<file path="src/rtl/aer_pkg.sv">
// rtl/aer_pkg.sv - shared types and helpers for the AER row arbiter
package aer_pkg;

    typedef enum logic [1:0] {
        IDLE     = 2'd0,
        GRANT    = 2'd1,
        WAIT_ACK = 2'd2,
        WAIT_REL = 2'd3
    } aer_state_e;

    // Address width that stays at least one bit for tiny arrays
    function automatic int aw_calc(input int n);
        return (n <= 2) ? 1 : $clog2(n);
    endfunction

endpackage

</file>
<file path="src/rtl/aer_rr_picker.sv">
// rtl/aer_rr_picker.sv - combinational round-robin / fixed-priority winner select
module aer_rr_picker
    import aer_pkg::*;
#(
    parameter int N = 12,
    parameter int W = aw_calc(N)
) (
    input  logic [N-1:0] req,
    input  logic [W-1:0] ptr,
    input  logic         greedy,
    output logic [N-1:0] grant,
    output logic [W-1:0] idx,
    output logic         valid
);

    int j;

    always_comb begin
        idx   = '0;
        j     = 0;
        valid = |req;
        if (greedy) begin
            for (int i = N - 1; i >= 0; i--) begin
                if (req[i]) idx = W'(i);
            end
        end else begin
            // Scan from farthest to nearest so the first row above ptr lands last
            for (int k = N; k >= 1; k--) begin
                j = (int'(ptr) + k) % N;
                if (req[j]) idx = W'(j);
            end
        end
        grant = valid ? (N'(1) << idx) : '0;
    end

endmodule

</file>
<file path="src/rtl/aer_sync_cell.sv">
// rtl/aer_sync_cell.sv - multi-flop synchroniser for a single asynchronous bit
module aer_sync_cell #(
    parameter int   STAGES  = 2,
    parameter logic RST_VAL = 1'b0
) (
    input  logic clk,
    input  logic rst,
    input  logic d,
    output logic q
);

    logic [STAGES-1:0] ff;

    always_ff @(posedge clk) begin
        if (rst) begin
            ff <= {STAGES{RST_VAL}};
        end else begin
            ff <= {ff[STAGES-2:0], d};
        end
    end

    assign q = ff[STAGES-1];

endmodule

</file>
<file path="src/rtl/aer_row_arb_sync.sv">
// rtl/aer_row_arb_sync.sv - clocked AER row arbiter with 4-phase REQ/ACK handshake
module aer_row_arb_sync
    import aer_pkg::*;
#(
    parameter int NROWS       = 12,
    parameter int AW          = aw_calc(NROWS),
    parameter int SYNC_STAGES = 2,
    parameter int TIMEOUT     = 255,
    parameter int CNT_W       = 16
) (
    input  logic             CLK,
    input  logic             RST,
    input  logic [NROWS-1:0] N_P,
    input  logic             ACK,
    input  logic             GREEDY,
    input  logic             AER_DIS,
    input  logic [NROWS-1:0] ROW_MASK,
    input  logic [NROWS-2:0] S_EXT,
    output logic             REQ,
    output logic [AW-1:0]    ADDRY,
    output logic [NROWS-1:0] S,
    output logic             BUSY,
    output logic             TO_ERR,
    output logic [CNT_W-1:0] EVT_CNT
);

    localparam int TW = (TIMEOUT < 2) ? 1 : $clog2(TIMEOUT + 1);
    localparam logic [TW-1:0] TO_LAST = (TIMEOUT == 0) ? '0 : TW'(TIMEOUT - 1);

    logic [NROWS-1:0] np_s;
    logic             ack_s;
    logic [NROWS-1:0] req_vec;
    logic [NROWS-1:0] pick_grant;
    logic [AW-1:0]    pick_idx;
    logic             pick_valid;
    logic             timeout_hit;

    aer_state_e       state_q, state_n;
    logic             req_q, req_n;
    logic [NROWS-1:0] sel_q, sel_n;
    logic [AW-1:0]    addry_q, addry_n;
    logic [AW-1:0]    ptr_q, ptr_n;
    logic [TW-1:0]    timer_q, timer_n;
    logic             to_err_q, to_err_n;
    logic [CNT_W-1:0] cnt_q, cnt_n;

    for (genvar g = 0; g < NROWS; g++) begin : g_np_sync
        aer_sync_cell #(.STAGES(SYNC_STAGES), .RST_VAL(1'b1)) u_np_sync (
            .clk (CLK),
            .rst (RST),
            .d   (N_P[g]),
            .q   (np_s[g])
        );
    end

    aer_sync_cell #(.STAGES(SYNC_STAGES), .RST_VAL(1'b0)) u_ack_sync (
        .clk (CLK),
        .rst (RST),
        .d   (ACK),
        .q   (ack_s)
    );

    assign req_vec = ~np_s & ~ROW_MASK;

    aer_rr_picker #(.N(NROWS), .W(AW)) u_picker (
        .req    (req_vec),
        .ptr    (ptr_q),
        .greedy (GREEDY),
        .grant  (pick_grant),
        .idx    (pick_idx),
        .valid  (pick_valid)
    );

    // Timer counts cycles spent in WAIT_ACK plus WAIT_REL combined
    assign timeout_hit = (TIMEOUT != 0) && (timer_q == TO_LAST);

    always_ff @(posedge CLK) begin
        if (RST) begin
            state_q  <= IDLE;
            req_q    <= 1'b0;
            sel_q    <= '0;
            addry_q  <= '0;
            ptr_q    <= AW'(NROWS - 1);
            timer_q  <= '0;
            to_err_q <= 1'b0;
            cnt_q    <= '0;
        end else begin
            state_q  <= state_n;
            req_q    <= req_n;
            sel_q    <= sel_n;
            addry_q  <= addry_n;
            ptr_q    <= ptr_n;
            timer_q  <= timer_n;
            to_err_q <= to_err_n;
            cnt_q    <= cnt_n;
        end
    end

    always_comb begin
        state_n  = state_q;
        req_n    = req_q;
        sel_n    = sel_q;
        addry_n  = addry_q;
        ptr_n    = ptr_q;
        timer_n  = timer_q;
        to_err_n = 1'b0;
        cnt_n    = cnt_q;
        unique case (state_q)
            IDLE: begin
                if (!AER_DIS && pick_valid) begin
                    sel_n   = pick_grant;
                    addry_n = pick_idx;
                    if (!GREEDY) ptr_n = pick_idx;
                    state_n = GRANT;
                end
            end
            GRANT: begin
                req_n   = 1'b1;
                timer_n = '0;
                state_n = WAIT_ACK;
            end
            WAIT_ACK: begin
                // ACK is checked first so it beats a same-cycle timeout
                if (ack_s) begin
                    req_n   = 1'b0;
                    sel_n   = '0;
                    cnt_n   = cnt_q + 1'b1;
                    state_n = WAIT_REL;
                end else if (timeout_hit) begin
                    req_n    = 1'b0;
                    sel_n    = '0;
                    to_err_n = 1'b1;
                    state_n  = IDLE;
                end else begin
                    timer_n = timer_q + 1'b1;
                end
            end
            WAIT_REL: begin
                if (!ack_s) begin
                    state_n = IDLE;
                end else if (timeout_hit) begin
                    to_err_n = 1'b1;
                    state_n  = IDLE;
                end else begin
                    timer_n = timer_q + 1'b1;
                end
            end
            default: state_n = IDLE;
        endcase
    end

    assign REQ     = req_q;
    assign ADDRY   = addry_q;
    assign S       = sel_q | {1'b0, S_EXT};
    assign BUSY    = (state_q != IDLE);
    assign TO_ERR  = to_err_q;
    assign EVT_CNT = cnt_q;

endmodule
</file>
<file path="config.mk">
export PLATFORM = ihp-sg13g2
export DESIGN_NAME = aer_row_arb_sync
export DESIGN_NICKNAME = d
export VERILOG_FILES = /design/src/rtl/aer_pkg.sv /design/src/rtl/aer_rr_picker.sv /design/src/rtl/aer_sync_cell.sv /design/src/rtl/aer_row_arb_sync.sv
export SDC_FILE = /design/constraint.sdc
export NUM_CORES = 1
export LEC_CHECK = 0
export BUFFER_PORTS_ARGS = -buffer_cell sg13g2_buf_2
export CORE_MARGIN = 20
export CORE_UTILIZATION = 50
export CTS_BUF_LIST = sg13g2_buf_8
export CTS_CLUSTER_DIAMETER = 200
export CTS_CLUSTER_SIZE = 5
export DETAILED_ROUTE_END_ITERATION = 6
export GPL_ROUTABILITY_DRIVEN = 0
export PLACE_DENSITY = 0.68
export SLEW_MARGIN = 20
export SYNTH_ARGS = -nofsm -noshare
export SYNTH_HDL_FRONTEND = slang
export SYNTH_SLANG_ARGS = --single-unit
export TNS_END_PERCENT = 20
</file>
<file path="constraint.sdc">
create_clock -name CLK -period 2.7 [get_ports CLK]
set_input_delay 0.81 -clock CLK [delete_from_list [all_inputs] [get_ports CLK]]
set_output_delay 0.81 -clock CLK [all_outputs]
set_load 0.005 [all_outputs]
</file>
<file path="ihp-sg13g2_excerpts/config.mk">
# Excerpt of ihp-sg13g2/config.mk
# A value set with ?= is a default, which the design's own settings replace.
export DONT_USE_CELLS += \
sg13g2_lgcp_1 \
sg13g2_sighold \
sg13g2_slgcp_1 \
sg13g2_dfrbp_2
export MIN_ROUTING_LAYER    ?= Metal2
export MAX_ROUTING_LAYER    ?= Metal5
</file>
<file path="ihp-sg13g2_excerpts/tech.lef">
# Excerpt of ihp-sg13g2/lef/sg13g2_tech.lef
LAYER Metal1
  TYPE ROUTING ;
  DIRECTION HORIZONTAL ;
  PITCH 0.42 ;
  WIDTH 0.16 ;
END Metal1
LAYER Metal2
  TYPE ROUTING ;
  DIRECTION VERTICAL ;
  PITCH 0.48 ;
  WIDTH 0.20 ;
END Metal2
LAYER Metal3
  TYPE ROUTING ;
  DIRECTION HORIZONTAL ;
  PITCH 0.42 ;
  WIDTH 0.20 ;
END Metal3
LAYER Metal4
  TYPE ROUTING ;
  DIRECTION VERTICAL ;
  PITCH 0.48 ;
  WIDTH 0.20 ;
END Metal4
LAYER Metal5
  TYPE ROUTING ;
  DIRECTION HORIZONTAL ;
  PITCH 0.42 ;
  WIDTH 0.20 ;
END Metal5
# Excerpt of ihp-sg13g2/lef/sg13g2_stdcell.lef
SITE CoreSite
  CLASS CORE ;
  SIZE 0.48 BY 3.78 ;
END CoreSite
</file>
<file path="ihp-sg13g2_excerpts/setRC.tcl">
# Excerpt of ihp-sg13g2/setRC.tcl
# Resistance in kohm and capacitance in pF, per um of wire. Final timing uses extracted values instead.
set_layer_rc -layer Metal2 -resistance 2.53519E-03 -capacitance 1.69121E-04
set_layer_rc -layer Metal3 -resistance 1.54329E-03 -capacitance 1.82832E-04
set_layer_rc -layer Metal4 -resistance 6.31424E-04 -capacitance 1.66454E-04
set_layer_rc -layer Metal5 -resistance 6.84051E-04 -capacitance 8.57431E-05
set_wire_rc -signal -resistance 2.07259E-03 -capacitance 1.73072E-04
set_wire_rc -clock -resistance 2.48603E-03 -capacitance 1.44812E-04
</file>
<file path="ihp-sg13g2_excerpts/cells.lib">
/* An excerpt, not the whole library; the values are those that the flow read. It holds, for a
   selection of cell families, the type with the most total area after synthesis (run 1). It also
   covers part of the worst setup path after layout (run 1). Delay tables are given for some arcs of
   that path. Of an arc's conditions, only those that set its delay on the path are kept. Further
   tables are examples, with their first few index points only. Everything else is left out. */
/* ihp-sg13g2/lib/sg13g2_stdcell_typ_1p20V_25C.lib */
library (sg13g2_stdcell_typ_1p20V_25C) {
  delay_model : table_lookup;
  capacitive_load_unit (1,pf);
  leakage_power_unit : "1pW";
  time_unit : "1ns";
  voltage_unit : "1V";
  nom_temperature : 25;
  nom_voltage : 1.2;
  operating_conditions (sg13g2_stdcell_typ_1p20V_25C) {
    process : 1;
    temperature : 25;
    voltage : 1.2;
  }
  lu_table_template (TIMING_DELAY_7x7ds1) {
    variable_1 : input_net_transition;
    variable_2 : total_output_net_capacitance;
  }
  power_lut_template (passive_POWER_7x1ds1) {
    variable_1 : input_transition_time;
  }
  cell (sg13g2_a221oi_1) {
    area : 14.5152;
    pin (Y) {
      direction : "output";
      function : "!((A1*A2)+(B1*B2)+C1)";
      timing () {
        related_pin : "B1";
        timing_sense : negative_unate;
        timing_type : combinational;
        when : "(A1 * !A2 * B2 * !C1)";
        cell_rise (TIMING_DELAY_7x7ds1) {
          index_1 ("0.0186, 0.0966, 0.174, 0.3294, 0.6408, 1.263, 2.5074");
          index_2 ("0.001, 0.0234, 0.039, 0.0648, 0.108, 0.18, 0.3");
          values ( \
            "0.0954356, 0.296232, 0.433787, 0.660945, 1.04095, 1.67418, 2.72955", \
            "0.122105, 0.32595, 0.464102, 0.691878, 1.0722, 1.70558, 2.76193", \
            "0.141586, 0.351917, 0.490416, 0.718543, 1.0994, 1.73289, 2.78956", \
            "0.169938, 0.40228, 0.54362, 0.772564, 1.15366, 1.78748, 2.84372", \
            "0.207464, 0.48954, 0.64349, 0.881386, 1.26593, 1.90095, 2.95675", \
            "0.254606, 0.618826, 0.801697, 1.06937, 1.4767, 2.12261, 3.17955", \
            "0.323366, 0.80188, 1.03714, 1.36095, 1.83484, 2.5348, 3.6255" \
          );
        }
      }
    }
    pin (A1) {
      direction : "input";
      capacitance : 0.00296655;
    }
    pin (A2) {
      direction : "input";
      capacitance : 0.00300247;
    }
    pin (B1) {
      direction : "input";
      capacitance : 0.00292453;
    }
    pin (B2) {
      direction : "input";
      capacitance : 0.00302059;
    }
    pin (C1) {
      direction : "input";
      capacitance : 0.0028559;
    }
  }
  cell (sg13g2_dfrbpq_1) {
    area : 48.9888;
    cell_leakage_power : 510.516;
    pin (Q) {
      direction : "output";
      function : "IQ";
    }
    pin (CLK) {
      direction : "input";
      capacitance : 0.00276968;
      internal_power () {
        rise_power (passive_POWER_7x1ds1) {
          index_1 ("0.0186, 0.0966, 0.174");
          values ( \
            "0.0110468, 0.0106605, 0.0106869" \
          );
        }
      }
    }
    pin (D) {
      direction : "input";
      capacitance : 0.00141962;
    }
    pin (RESET_B) {
      direction : "input";
      capacitance : 0.00508666;
    }
    ff (IQ,IQN) {
      clear : "RESET_B'";
      clocked_on : "CLK";
      next_state : "D";
    }
  }
  cell (sg13g2_mux4_1) {
    area : 38.1024;
    cell_leakage_power : 464.975;
    pin (X) {
      direction : "output";
      function : "(A0*(!S0*!S1))+(A1*(S0*!S1))+(A2*(!S0*S1))+(A3*(S0*S1))";
    }
    pin (A0) {
      direction : "input";
      capacitance : 0.0027824;
    }
    pin (A1) {
      direction : "input";
      capacitance : 0.00275974;
    }
    pin (A2) {
      direction : "input";
      capacitance : 0.00278105;
    }
    pin (A3) {
      direction : "input";
      capacitance : 0.00284281;
    }
    pin (S0) {
      direction : "input";
      capacitance : 0.00824878;
    }
    pin (S1) {
      direction : "input";
      capacitance : 0.00501805;
    }
  }
  cell (sg13g2_nand2_2) {
    area : 10.8864;
    pin (Y) {
      direction : "output";
      function : "!(A*B)";
      timing () {
        related_pin : "A";
        timing_sense : negative_unate;
        timing_type : combinational;
        cell_fall (TIMING_DELAY_7x7ds1) {
          index_1 ("0.0186, 0.0966, 0.174, 0.3294, 0.6408, 1.263, 2.5074");
          index_2 ("0.001, 0.0468, 0.078, 0.1296, 0.216, 0.36, 0.6");
          values ( \
            "0.027759, 0.128487, 0.194985, 0.3049, 0.488909, 0.795165, 1.30555", \
            "0.0486642, 0.169885, 0.237191, 0.347275, 0.531201, 0.837848, 1.34838", \
            "0.0604594, 0.205843, 0.277278, 0.388975, 0.572965, 0.879277, 1.39052", \
            "0.0763355, 0.262417, 0.345925, 0.467489, 0.655471, 0.962134, 1.4726", \
            "0.099341, 0.346731, 0.452737, 0.598365, 0.809961, 1.12933, 1.64114", \
            "0.131764, 0.467953, 0.607116, 0.796369, 1.05556, 1.42464, 1.97195", \
            "0.178595, 0.631576, 0.82412, 1.07624, 1.41814, 1.88283, 2.53313" \
          );
        }
      }
    }
    pin (A) {
      direction : "input";
      capacitance : 0.00559162;
    }
    pin (B) {
      direction : "input";
      capacitance : 0.00571313;
    }
  }
  cell (sg13g2_nor2_1) {
    area : 7.2576;
    cell_leakage_power : 82.9235;
    pin (Y) {
      direction : "output";
      function : "!(A+B)";
    }
    pin (A) {
      direction : "input";
      capacitance : 0.00304068;
    }
    pin (B) {
      direction : "input";
      capacitance : 0.00291906;
    }
  }
  cell (sg13g2_or2_1) {
    area : 9.072;
    cell_leakage_power : 114.895;
    pin (X) {
      direction : "output";
      function : "(A+B)";
    }
    pin (A) {
      direction : "input";
      capacitance : 0.00246875;
    }
    pin (B) {
      direction : "input";
      capacitance : 0.00229712;
    }
  }
}
</file>
* Yosys cells after proc, flatten, opt, wreduce, memory -nomap -nowiden
Cells that the tools add are included.
** Word-level totals
- Word-level logic and storage cells :: 169
- Input port bits :: 40
- Output and inout port bits :: 35
- Register bits after elaboration :: 74
** Cells by class
- Add/sub/neg operators :: 14
- Equal/unequal tests :: 8
- Mux-type cells :: 82
- Shift-type cells :: 1
- Magnitude comparators :: 12
- Divide/modulo/power cells :: 12
- Reduce and logical (&&, ||, !) cells :: 14
- Bitwise logic cells :: 5
** Operators with widths (count)
- 32-bit by 6-bit less-than comparator with 1-bit output, second input constant :: 12
- 32-bit by 5-bit remainder unit with 32-bit output, second input constant :: 12
- 4-bit 2-to-1 mux :: 25
- 1-bit binary-select mux with 4-bit select :: 12
- 12-bit 2-to-1 mux :: 4
- 1-bit 2-to-1 mux :: 29
- 4-bit by 4-bit adder with 5-bit output, second input constant :: 5
- 8-bit 2-to-1 mux :: 3
- 12-bit inverter :: 2
- 12-bit one-hot mux with 2 select lines :: 1
- 8-bit one-hot mux with 3 select lines :: 1
- 4-bit by 3-bit adder with 5-bit output, second input constant :: 4
- 16-bit by 1-bit adder with 16-bit output, second input constant :: 1
- 12-bit bitwise AND :: 1
- 12-bit by 11-bit bitwise OR with 12-bit output :: 1
- 12-bit OR reduction :: 1
- 1-bit by 4-bit left shift with 12-bit output, first input constant :: 1
- 4-bit by 2-bit adder with 5-bit output, second input constant :: 2
- 3-bit AND reduction :: 3
- 8-bit by 1-bit adder with 8-bit output, second input constant :: 1
- 8-bit equality test, second input constant :: 1
- 2-bit 2-to-1 mux :: 4
- 2-bit one-hot mux with 4 select lines :: 1
- 2-bit AND reduction :: 3
- 13 further kinds :: 18

* Longest topological paths before layout
Gate-level depths: netlist (run 1).
- Word-level depth :: 22
- Mapped depth :: 14
- Mapped depth without buffers :: 10

* Modules after synthesis
A second synthesis (run 1) with hierarchy kept.
** Unflattened totals
- Cell total of the unflattened synthesis :: 819
- Area total of the unflattened synthesis :: 11626.0 um^2
** Modules (own cells, without submodules)
- aer_rr_picker :: cells each 466, sequential area each 0.0 um^2, area an instance 5239.3 um^2, instances 1
- aer_row_arb_sync :: cells each 288, sequential area each 2351.5 um^2, area an instance 4782.7 um^2, instances 1
- aer_sync_cell :: cells each 5, sequential area each 98.0 um^2, area an instance 123.4 um^2, instances 13

* Worst setup path before layout (run 1)
Ideal clock, no wire load.
- Kind :: input to register
- Start point :: input ROW_MASK[4]
- End point :: register sel_q[7]
- Required time :: 2.571 ns
- Setup slack :: 0.329 ns
- Arrival :: 2.242 ns
- Stages :: 11
- Setup time :: 0.129 ns
- Path buffers :: 1
- Path through :: nor2_1 mux4_1 buf_1 a221oi_1 a21o_1 nand4_1 a221oi_1 inv_1 a221oi_1 nand2_2 o21ai_1
** Between the ends
- Cells in the longest elaborated chain, start to end :: 22
- Elaborated cells between the ends (all ways) :: 64
- Classes of those cells :: eq/ne: 1; shift: 1; mux: 57; bitwise: 2; reduce/logical: 3
** Ends and longest elaborated chain
- from (decl) :: line aer_row_arb_sync.sv:17 : input logic [NROWS-1:0] ROW_MASK,
- 12-bit inverter (*) :: line aer_row_arb_sync.sv:63 : assign req_vec = ~np_s & ~ROW_MASK;
- 12-bit bitwise AND (*) :: line aer_row_arb_sync.sv:63
- 1-bit binary-select mux with 4-bit select :: line aer_rr_picker.sv:30 : if (req[j]) idx = W'(j);
- 1-bit 2-to-1 mux (not written as such) (2 in series) :: line aer_rr_picker.sv:30
- 4-bit 2-to-1 mux (12 in series) :: line aer_rr_picker.sv:30
- 4-bit 2-to-1 mux :: line aer_rr_picker.sv:22 : if (greedy) begin
- 1-bit by 4-bit left shift with 12-bit output :: line aer_rr_picker.sv:33 : grant = valid ? (N'(1) << idx) : '0;
- 12-bit 2-to-1 mux :: line aer_rr_picker.sv:33
- 12-bit 2-to-1 mux :: line aer_row_arb_sync.sv:110 : if (!AER_DIS && pick_valid) begin
- 12-bit one-hot mux with 2 select lines :: line aer_row_arb_sync.sv:108 : unique case (state_q)
- to (signal assigned) :: line aer_row_arb_sync.sv:90 : sel_q <= sel_n;
- to (decl) :: line aer_row_arb_sync.sv:40 : logic [NROWS-1:0] sel_q, sel_n;
Mark *: on every way between the ends. The rest lies on a longest branch, timed or not. The select of a mux whose other input is x is not followed.
A chain may end at the register's enable or synchronous reset.

* Worst setup path after layout (run 1)
- Start point :: input ROW_MASK[9]
- End point :: register sel_q[3]
Same word-level chain as after synthesis.

* Use of the excerpt's cells after synthesis (run 1)
** Instances and area
- dfrbpq_1 :: count 74, total area 3625.2 um^2
- mux4_1 :: count 18, total area 685.8 um^2
- or2_1 :: count 56, total area 508.0 um^2
- nor2_1 :: count 65, total area 471.7 um^2
- a221oi_1 :: count 11, total area 159.7 um^2
- nand2_2 :: count 1, total area 10.9 um^2
- types not in the excerpt (31) :: count 370, total area 3835.0 um^2
- total :: count 595, total area 9296.3 um^2

* Cell delays on the worst setup path of the routed design (run 1)
With extracted wires. A load is pins plus wire; the timer also models wire resistance, so a delay can differ from the table's value at that load.
** Launch
- Kind :: input to register
- Input arrival :: 0.8100 ns
** Arc by arc
- buf_2 :: timing arc A to X, edge in and out fall to fall, wire delay to the input 0.0000 ns, slew at the input 0.0001 ns, load 0.0095 pF, arc delay 0.0638 ns, output arrival 0.8738 ns
- nor2_1 :: timing arc A to Y, edge in and out fall to rise, wire delay to the input 0.0001 ns, slew at the input 0.0266 ns, load 0.0386 pF, arc delay 0.2630 ns, output arrival 1.1369 ns
- mux4_1 :: timing arc A0 to X, edge in and out rise to rise, wire delay to the input 0.0007 ns, slew at the input 0.3258 ns, load 0.0275 pF, arc delay 0.3356 ns, output arrival 1.4733 ns
- a221oi_1 :: timing arc A2 to Y, edge in and out rise to fall, wire delay to the input 0.0008 ns, slew at the input 0.1276 ns, load 0.0082 pF, arc delay 0.1328 ns, output arrival 1.6068 ns
- buf_1 :: timing arc A to X, edge in and out fall to fall, wire delay to the input 0.0001 ns, slew at the input 0.1013 ns, load 0.0113 pF, arc delay 0.1128 ns, output arrival 1.7196 ns
- nand2_1 :: timing arc B to Y, edge in and out fall to rise, wire delay to the input 0.0000 ns, slew at the input 0.0452 ns, load 0.0105 pF, arc delay 0.0648 ns, output arrival 1.7845 ns
- a221oi_1 :: timing arc A2 to Y, edge in and out rise to fall, wire delay to the input 0.0002 ns, slew at the input 0.0786 ns, load 0.0049 pF, arc delay 0.0986 ns, output arrival 1.8832 ns
- a221oi_1 :: timing arc A2 to Y, edge in and out fall to rise, wire delay to the input 0.0001 ns, slew at the input 0.1388 ns, load 0.0051 pF, arc delay 0.1969 ns, output arrival 2.0802 ns
- inv_1 :: timing arc A to Y, edge in and out rise to fall, wire delay to the input 0.0001 ns, slew at the input 0.1336 ns, load 0.0090 pF, arc delay 0.0766 ns, output arrival 2.1568 ns
- a221oi_1 :: timing arc B1 to Y, edge in and out fall to rise, wire delay to the input 0.0001 ns, slew at the input 0.0537 ns, load 0.0154 pF, arc delay 0.2371 ns, output arrival 2.3940 ns
- nand2_2 :: timing arc A to Y, edge in and out rise to fall, wire delay to the input 0.0001 ns, slew at the input 0.2584 ns, load 0.0120 pF, arc delay 0.1092 ns, output arrival 2.5034 ns
- o21ai_1 :: timing arc A1 to Y, edge in and out fall to rise, wire delay to the input 0.0001 ns, slew at the input 0.0817 ns, load 0.0043 pF, arc delay 0.1137 ns, output arrival 2.6172 ns
** At the end point
- Arrival :: 2.6172 ns
- Required time :: 2.7856 ns
- Setup slack :: 0.1684 ns

==> results of run 1 <==
[registers in the layout, indices dropped and copies added (netlist names)]
name                    cells
ADDRY                       4
REQ                         1
ptr_q                       4
TO_ERR                      1
g_np_sync.u_np_sync.ff     24
state_q                     2
timer_q                     8
u_ack_sync.ff               2
EVT_CNT                    16
sel_q                      12
[cell usage in the layout (no fill, tap or decap), drive strengths merged]
cell,Yosys,routed
a22oi,18,18
a21oi,41,41
xor2,14,14
dfrbpq,74,74
xnor2,12,12
a21o,9,9
nand3,13,13
o21ai,39,39
nor2b,9,9
nand3b,3,3
nand2b,15,15
and2,14,14
nand2,59,59
nand4,8,8
buf,41,141
nor3,13,13
mux2,26,26
and4,1,1
inv,18,24
or4,1,1
a221oi,11,11
mux4,18,18
nor2,66,66
and3,6,6
nor4,7,7
or3,2,2
tiehi,1,74
or2,56,56
[path summary, 6_finish.rpt]
path / depth (start not counted) / from / slack [ns] / to
hold reg to reg: 1 / u_ack_sync.ff[0] / 0.27 / u_ack_sync.ff[1]
hold / removal: 1 / u_ack_sync.ff[0] / 0.27 / u_ack_sync.ff[1]
setup / recovery: 12 / ROW_MASK[9] / 0.17 / sel_q[3]
setup reg to reg: 10 / ptr_q[1] / 0.26 / sel_q[6]
[per-stage QoR]
stage | cells | power [mW] | hold slack (ns) | TNS [ns]
floorplan | 668 | 1.85 | 0.246 | 0
global placement | 751 | 1.95 | 0.248 | 0
detailed placement | 751 | 1.95 | 0.257 | -0.00921
CTS | 774 | 2.72 | 0.265 | 0
global route | 774 | 2.81 | 0.280 | 0
finish | 774 | 2.71 | 0.265 | 0
[cell type report]
| type | count | area (sq um) |
|---|---|---|
| Clock buffer | 17 | 401 |
| Clock inverter | 6 | 32.7 |
| Fill cell | 996 | 7130 |
| Inverter | 18 | 127 |
| Multi-Input combinational cell | 461 | 5080 |
| Sequential cell | 74 | 3630 |
| Tie cell | 74 | 537 |
| Timing Repair Buffer | 124 | 1030 |
[worst max-delay path, delay by kind of cell]
family / cells / cell delay (ns)
AOI/OAI and AO/OA: 5 / 0.78
muxes: 1 / 0.34
buffers and inverters: 3 / 0.25
and+or+nand+nor: 3 / 0.43
[power groups by stage]
stage / clock network [mW] / registers, mW / logic (mW)
3_3_place_gp: 0 / 1.52 / 0.425
3_5_place_dp: 0 / 1.52 / 0.432
6_report: 0.759 / 1.51 / 0.439
4_1_cts: 0.782 / 1.51 / 0.433
2_1_floorplan: 0 / 1.51 / 0.338
5_1_grt: 0.819 / 1.51 / 0.477
[layer usage]
metal,GRT usage (%),vias up
Metal5,0,-
Metal4,0.643,2
Metal3,13.0,180
Metal2,20.6,2145
Metal1,-,2419
[cells by family (layout without fill, tap and decap cells)]
| group | Yosys count | after routing |
|---|---|---|
| AND/OR/NAND/NOR | 273 | 273 |
| AO/OA/AOI/OAI | 118 | 118 |
| flip-flops | 74 | 74 |
| buffers and inverters | 59 | 165 |
| multiplexers | 44 | 44 |
| XOR/XNOR | 26 | 26 |
| other | 1 | 74 |
==> results.md, run 1 <==
- Hold buffers post-CTS: 0
- Post-DP HPWL: 15.7 mm
- IO buf count: 74
- Routed length on Metal4: 1.13 mm
- Hold Path Class: reg -> reg
- Min Tclk post-route: 2.53 ns
- Achievable Freq: 0.395 GHz
- CP Data Required Time: 2.79 ns
- DR vias/cell: between 6 and 7
- Mapped Cells: 595
- Clk sinks: 74
- Max-cap violations: 0
- Grt total ovfl: 0
- Antenna violations before repair: 0
- Post-synthesis sequential area ratio: between 30 and 40%
- Area leader, netlist: dfrbpq_1
- Post-CTS setup buffer count: 0
- Vias in the first global route: 4677
- Clk_skew: 0.00905 ns
- Pwr per Cell Area: 250 nW/um^2
- Complex-gate fraction of the synthesized area: 12.9%
- Ant diodes: 0
- Switch share: 20.4%
- Die area: 31100 sq um
- Count of different cell masters after synthesis: 37
- Detailed-route DRC error count: 0
- Wire per inst: 24.7 um
- Max incr delay on CP: 0.34 ns
- Worst skew pair latency: ~0.22 ns
- TAP cells: 0
- Row cnt: 35
- Vias: 4746
- Top-level I/O count: 75
- Crit-path cells: buf_2 -> nor2_1 -> mux4_1 -> a221oi_1 -> buf_1 -> nand2_1 -> a221oi_1 -> a221oi_1 -> inv_1 -> a221oi_1 -> nand2_2 -> o21ai_1
- CTS tree: done
- Lkg Pwr: 499 nW
- Mux contribution to synthesized area: around an eighth
- Share of layout cells above drive strength 1: 12.4%
- Netlist area before placement: 9300 sq um
- Max layer used: Metal5
- Synth area leaders: dfrbpq_1 (39%), mux4_1 (7.4%), or2_1 (5.5%), nor2_1 (5.1%), mux2_1 (5.1%)
- Xor/xnor share of the synthesized area: 4.06%
- Cell area after layout: about 11000 sq um
- CP Capture Type: register
- Tcrit/Tclk final: 93.8%
- Switching pwr: 0.553 mW
- CTS H-tree lvls: 4
- Synth top cells by count: dfrbpq_1 (74), nor2_1 (65), nand2_1 (58)
- Peak VDD IR: 4350 uV
- Total CTS buffers: 17
- Die width: about 180 um
- WL final: 19.1 mm
- Setup WS pre-CTS: -0.00473 ns
- Cell Area, Placed: 10400 sq um
- Gr usage total: 8.32%
- RSZ-0062 raised after global routing: false
- Sequential fraction of design power: between 50% and 60%
- Layout area overhead: 16.6%
- Die height: 176 um
- Antenna-violating nets left: 0
- Initial Utilization: 51.7%
- Wire length of the first global-routing pass: 29.9 mm
- Max stage delay cell, worst path: mux4_1
- #FFs+latches synth: 74
- Most frequent CP cell: a221oi_1
- Failing checks: fanout limit
- Critical Path AT: 2.62 ns
- Worst setup path class: in -> reg
- CTS root buf: buf_8
- WL Metal3: roughly 8.5 mm
- Clock share of power: 28.0%
- Max-slew violations: 0
- Largest net degree at the start of global routing: 17
- Max-fanout violation count: 1
- Final setup vio count: 0
- Final hold viol count: 0
- Most frequent cell after synthesis: dfrbpq_1
- Core area: 18000 sq um
- Nets: 810
- Logic gate share of total power: 16.2%
- Drt first pass iters: 4
- Avg Cell Area, Syn: 15.6 sq um
- Combinational family with the most area after synthesis: simple AND/OR/NAND/NOR gates
- Worst slew pin tran: 0.401 ns
- Status: finished, violations left
- Pint: 2.15 mW
- CTS max path bufs: 2
- Clock slew at reported path FFs: 0.03 ns
- Setup ws final: 0.168 ns
- Simple-gate share of the synthesized area: 25.2%
- Main synth FF type: dfrbpq_1
- Total number of yosys warnings: 1
- Drt initial violations: 269
- Post-synth top area share: 39.0%
- Rel. slew slack: between 80% and 90%
- CTS resizes: 0
- Core Util, Final: roughly three fifths
- Setup crit start kind: primary input
- Crit path max fanout: 8
- Metal2 wire length: 9.41 mm
Power figures use the tool's default switching activity.
==> run 2, diff against run 1 <==
Settings changed: REMOVE_ABC_BUFFERS set to 1.
==> results.md, run 2 (same netlist as run 1, synthesis figures left out) <==
- Clk_skew: 0.00736 ns
- CTS H-tree lvls: 4
- Setup crit start kind: primary input
- Biggest register: g_np_sync.u_np_sync.ff
- Final hold viol count: 0
- Die area: 31100 sq um
- Drt first pass iters: 6
- Min Tclk post-route: 2.59 ns
- Die height: 176 um
- Total CTS buffers: 17
- Core Util, Final: 60.0%
- Lkg Pwr: roughly 500 nW
- Reg2reg path depth: 11
- Antenna-violating nets left: 0
- Filler Cells Inserted: ~1000
- Setup WS pre-CTS: -0.0831 ns
- Rel. slew slack: 83.8%
- CP Data Required Time: 2.78 ns
- CP Capture Type: register
- Register-to-register setup slack: 0.22 ns
- Metal4 Use GR: 0.102%
- Wire per inst: 24.6 um
- Antenna violations before repair: 0
- CTS max path bufs: 2
- RSZ-0062 raised after global routing: false
- Clock slew at reported path FFs: 0.03 ns
- Detailed-route DRC error count: 0
- Wire length of the first global-routing pass: 29.9 mm
- Global routing usage on Metal3: 12.2%
- Hold buffers post-CTS: 0
- Hold Path Class: reg -> reg
- Number of flip-flops in the largest register: 24
- End of the worst register-to-register path: sel_q[3]
- Worst Hold Depth: 1
- Vias in the first global route: 4615
- Peak VDD IR: between 3000 and 4000 uV
- Clk sinks: 74
- HP Start: u_ack_sync.ff[0]
- Gr usage total: 8.28%
- Max-fanout violation count: 1
- Post-CTS setup buffer count: 0
- Most common cell after layout, fill and taps aside: buf_2
- Row cnt: 35
- DR vias/cell: 6.13
- Ant diodes: 0
- Max-cap violations: 0
- CTS root buf: buf_8
- Initial Utilization: around half
- Status: finished, violations left
- Most Crowded Layer GR: Metal2
- Most frequent cells in the layout: buf_2 (78), dfrbpq_1 (74), tiehi (74)
- Largest net degree at the start of global routing: 17
- Critical Path AT: 2.67 ns
- CTS tree: done
- Die width: 176 um
- Achievable Freq: 0.387 GHz
- Share of layout cells above drive strength 1: a little over an eighth
- Worst r2r src: ptr_q[0]
- WL final: between 15 and 20 mm
- Post-DP HPWL: ~15 mm
- Final hold slack: 0.264 ns
- TAP cells: 0
- Tcrit/Tclk final: between 90% and 100%
- Pwr per Cell Area: 251 nW/um^2
- Metal2 usage: 22.0%
- Worst setup path class: in -> reg
- Core area: between 15000 and 20000 sq um
- Max-slew violations: 0
- Vias: 4692
- WHS Endpoint: u_ack_sync.ff[1]
- Worst skew pair latency: 0.23 ns
- Top-level I/O count: 75
- Setup ws final: ~0.11 ns
- IO buf count: 74
- Drt initial violations: 244
- CTS resizes: 0
- Crit path max fanout: 7
- Layout area overhead: 16.0%
- Nets: approximately 800
- Final setup vio count: 0
- Worst slew pin tran: 0.406 ns
- Setup_tns: 0 ns
- Grt total ovfl: 0
- Failing checks: fanout limit
## run 2: cell count changes in the layout (fill, tap and decap cells not counted), sizes merged
cell | previous run | this run
buf | 141 | 133
## run 2: worst max path at each step
stage,start,endpoint,slack [ns]
2_1_floorplan,ptr_q[0],sel_q[7],0.29
3_3_place_gp,ROW_MASK[5],sel_q[7],0.07
3_5_place_dp,ROW_MASK[8],sel_q[3],-0.08
4_1_cts,ROW_MASK[8],sel_q[3],0.16
5_1_grt,ROW_MASK[5],sel_q[3],0.02
6_report,ROW_MASK[8],sel_q[3],0.11
## run 2: metrics by stage
stage,std cells,area [sq um],power (mW)
finish,766,10800,2.71
global route,766,10800,2.81
floorplan,627,9370,1.82
detailed placement,743,10400,1.95
CTS,766,10800,2.72
global placement,743,10400,1.94
## run 2: critical path, stage by stage
cell	delay, ns
buf_2	0.06
nor2_1	0.11
mux4_1	0.29
a221oi_1	0.32
a21o_1	0.18
nand4_1	0.11
a221oi_1	0.19
inv_1	0.07
a221oi_1	0.25
nand2_2	0.13
o21ai_1	0.14
## run 2: final cells by class
class	count	area [sq um]	share of cell area, %
flip-flops and latches	74	3630	33.6
clock buffers	17	401	3.72
inverters	18	127	1.18
repair buffers	116	983	9.12
clock inverters	6	32.7	0.303
multi-input cells	461	5080	47.1
tie cells	74	537	4.98
## run 2: layer usage
| layer | vias to the layer above | wire [um] |
|---|---|---|
| Metal3 | 201 | 7890 |
| Metal5 | - | 3 |
| Metal4 | 4 | 1170 |
| Metal2 | 2080 | 9770 |
| Metal1 | 2407 | - |
## run 2: power by group
group | internal (mW) | total (mW) | switching [mW]
Combinational | 0.196 | 0.432 | 0.236
Sequential | 1.49 | 1.51 | 0.0178
Clock | 0.464 | 0.763 | 0.298
==> run 3, diff against run 2 <==
Settings changed: GPL_TIMING_DRIVEN set to 0, REMOVE_ABC_BUFFERS 1 to unset.
==> results.md, run 3 (same netlist as run 1, synthesis figures left out) <==
- Worst r2r src: ptr_q[1]
- Worst setup path class: in -> reg
- Initial Utilization: 51.7%
- Peak VDD IR: 3400 uV
- Core area: around 18000 sq um
- Crit-path cells: buf_2 -> nor2_1 -> mux4_1 -> buf_1 -> nand2_1 -> and2_1 -> a21oi_1 -> o21ai_1 -> nand3b_1 -> nand4_1 -> buf_1 -> nand2b_1 -> o21ai_1
- Clk sinks: 74
- Antenna-violating nets left: 0
- TAP cells: 0
- Cell Area, Placed: between 10000 and 15000 sq um
- CP Data Required Time: 2.79 ns
- Total CTS buffers: 17
- Largest net degree at the start of global routing: 17
- HP Start: u_ack_sync.ff[0]
- WHS Endpoint: u_ack_sync.ff[1]
- Status: finished, violations left
- Vias: 4696
- Tcrit/Tclk final: 94.1%
- Max-slew violations: 0
- Max-cap violations: 0
- Final hold viol count: 0
- WL final: 19.8 mm
- Layout area overhead: 19.7%
- Max-fanout violation count: 1
- Most common cell after layout, fill and taps aside: buf_2
- Detailed-route DRC error count: 0
- Wire per inst: 25.1 um
- Max incr delay on CP: 0.30 ns
- Reg2reg path depth: 16
- Worst skew pair latency: 0.23 ns
- Number of flip-flops in the largest register: 24
- Die area: 31100 sq um
- Critical Path AT: 2.63 ns
- CTS root buf: buf_8
- Buf/Inv on CP: 3
- DR vias/cell: 5.95
- Vias in the first global route: 4768
- Clock slew at reported path FFs: around 0.030 ns
- Ant diodes: 0
- Achievable Freq: 0.394 GHz
- Setup crit start kind: primary input
- Die width: approximately 180 um
- Drt first pass iters: 4
- Cell area after layout: 11100 sq um
- End of the worst register-to-register path: sel_q[3]
- Filler Cells Inserted: 970
- Final hold slack: 0.260 ns
- Gr usage total: 8.68%
- CP Capture Type: register
- Lkg Pwr: about 490 nW
- Crit path max fanout: 8
- RSZ-0062 raised after global routing: false
- Most frequent cells in the layout: buf_2 (88), dfrbpq_1 (74), tiehi (74)
- Clk_skew: 0.00899 ns
- CTS H-tree lvls: 4
- IO buf count: 73
- Top-level I/O count: 75
- Rel. slew slack: 84.7%
- Post-DP HPWL: approximately 16 mm
- Register-to-register setup slack: about 0.17 ns
- CTS tree: done
- Failing checks: fanout limit
- Share of layout cells above drive strength 1: between 10% and 20%
- Worst Hold Depth: 1
- Pwr per Cell Area: 248 nW/um^2
- Die height: approximately 180 um
- Hold Path Class: reg -> reg
- Crit-path leading delay family: simple AND/OR/NAND/NOR gates
- Antenna violations before repair: 0
- Max stage delay cell, worst path: mux4_1
- CTS max path bufs: 2
- Grt total ovfl: 0
- Drt initial violations: around 280
- Wire length of the first global-routing pass: 31.0 mm
- Total power: 2.76 mW
- Worst slew pin tran: 0.383 ns
- Setup_tns: 0 ns
- Min Tclk post-route: 2.54 ns
- Nets: 825
- Final setup vio count: 0
- Biggest register: g_np_sync.u_np_sync.ff
- Row cnt: 35
-- run 3: what timing repair did --
action	4_1_cts	5_1_grt
setup buffers	2	1
pin swaps	1	2
cloned	0	0
endpoints found under the setup margin	14	16
gates resized for setup	2	7
hold buffers	0	0
-- run 3: per-stage QoR --
stage	utilization (%)	setup slack [ns]	cells
after global placement	58.4	-0.126	741
after detailed placement	59.3	-0.194	763
after floorplan	-	0.329	668
final	61.9	0.160	789
after CTS	61.8	0.00187	788
after global routing	61.9	0.00371	789
-- run 3: how the worst max path moves through the flow --
stage / from / to / slack [ns] / depth (start not counted)
2_1_floorplan: ROW_MASK[4] / sel_q[7] / 0.33 / 11
3_3_place_gp: ROW_MASK[11] / sel_q[11] / -0.13 / 11
3_5_place_dp: ptr_q[1] / sel_q[3] / -0.19 / 14
4_1_cts: ptr_q[0] / sel_q[3] / 0.002 / 16
5_1_grt: ptr_q[1] / sel_q[3] / 0.004 / 16
6_report: ROW_MASK[9] / sel_q[4] / 0.16 / 13
-- run 3: area by class of cell --
type | count | area, sq um | area share (%)
Clock inverter | 6 | 32.7 | 0.293
Multi-Input combinational cell | 461 | 5090 | 45.8
Inverter | 18 | 127 | 1.14
Clock buffer | 17 | 401 | 3.60
Buffer | 41 | 455 | 4.09
Tie cell | 74 | 537 | 4.83
Sequential cell | 74 | 3630 | 32.6
Timing Repair Buffer | 98 | 858 | 7.71
-- run 3: metal layers --
metal	share of wire [%]	track usage [%]	wire [um]	up-vias
Metal4	4.6	0.205	903	2
Metal2	50	21.6	9970	2096
Metal3	45	13.8	8910	149
Metal1	-	-	-	2449
Metal5	0.086	0	17	-
-- run 3: power breakdown --
group	switching [mW]	internal (mW)
sequential	0.0109	1.49
combinational	0.254	0.222
clock	0.316	0.464
total	0.581	2.18
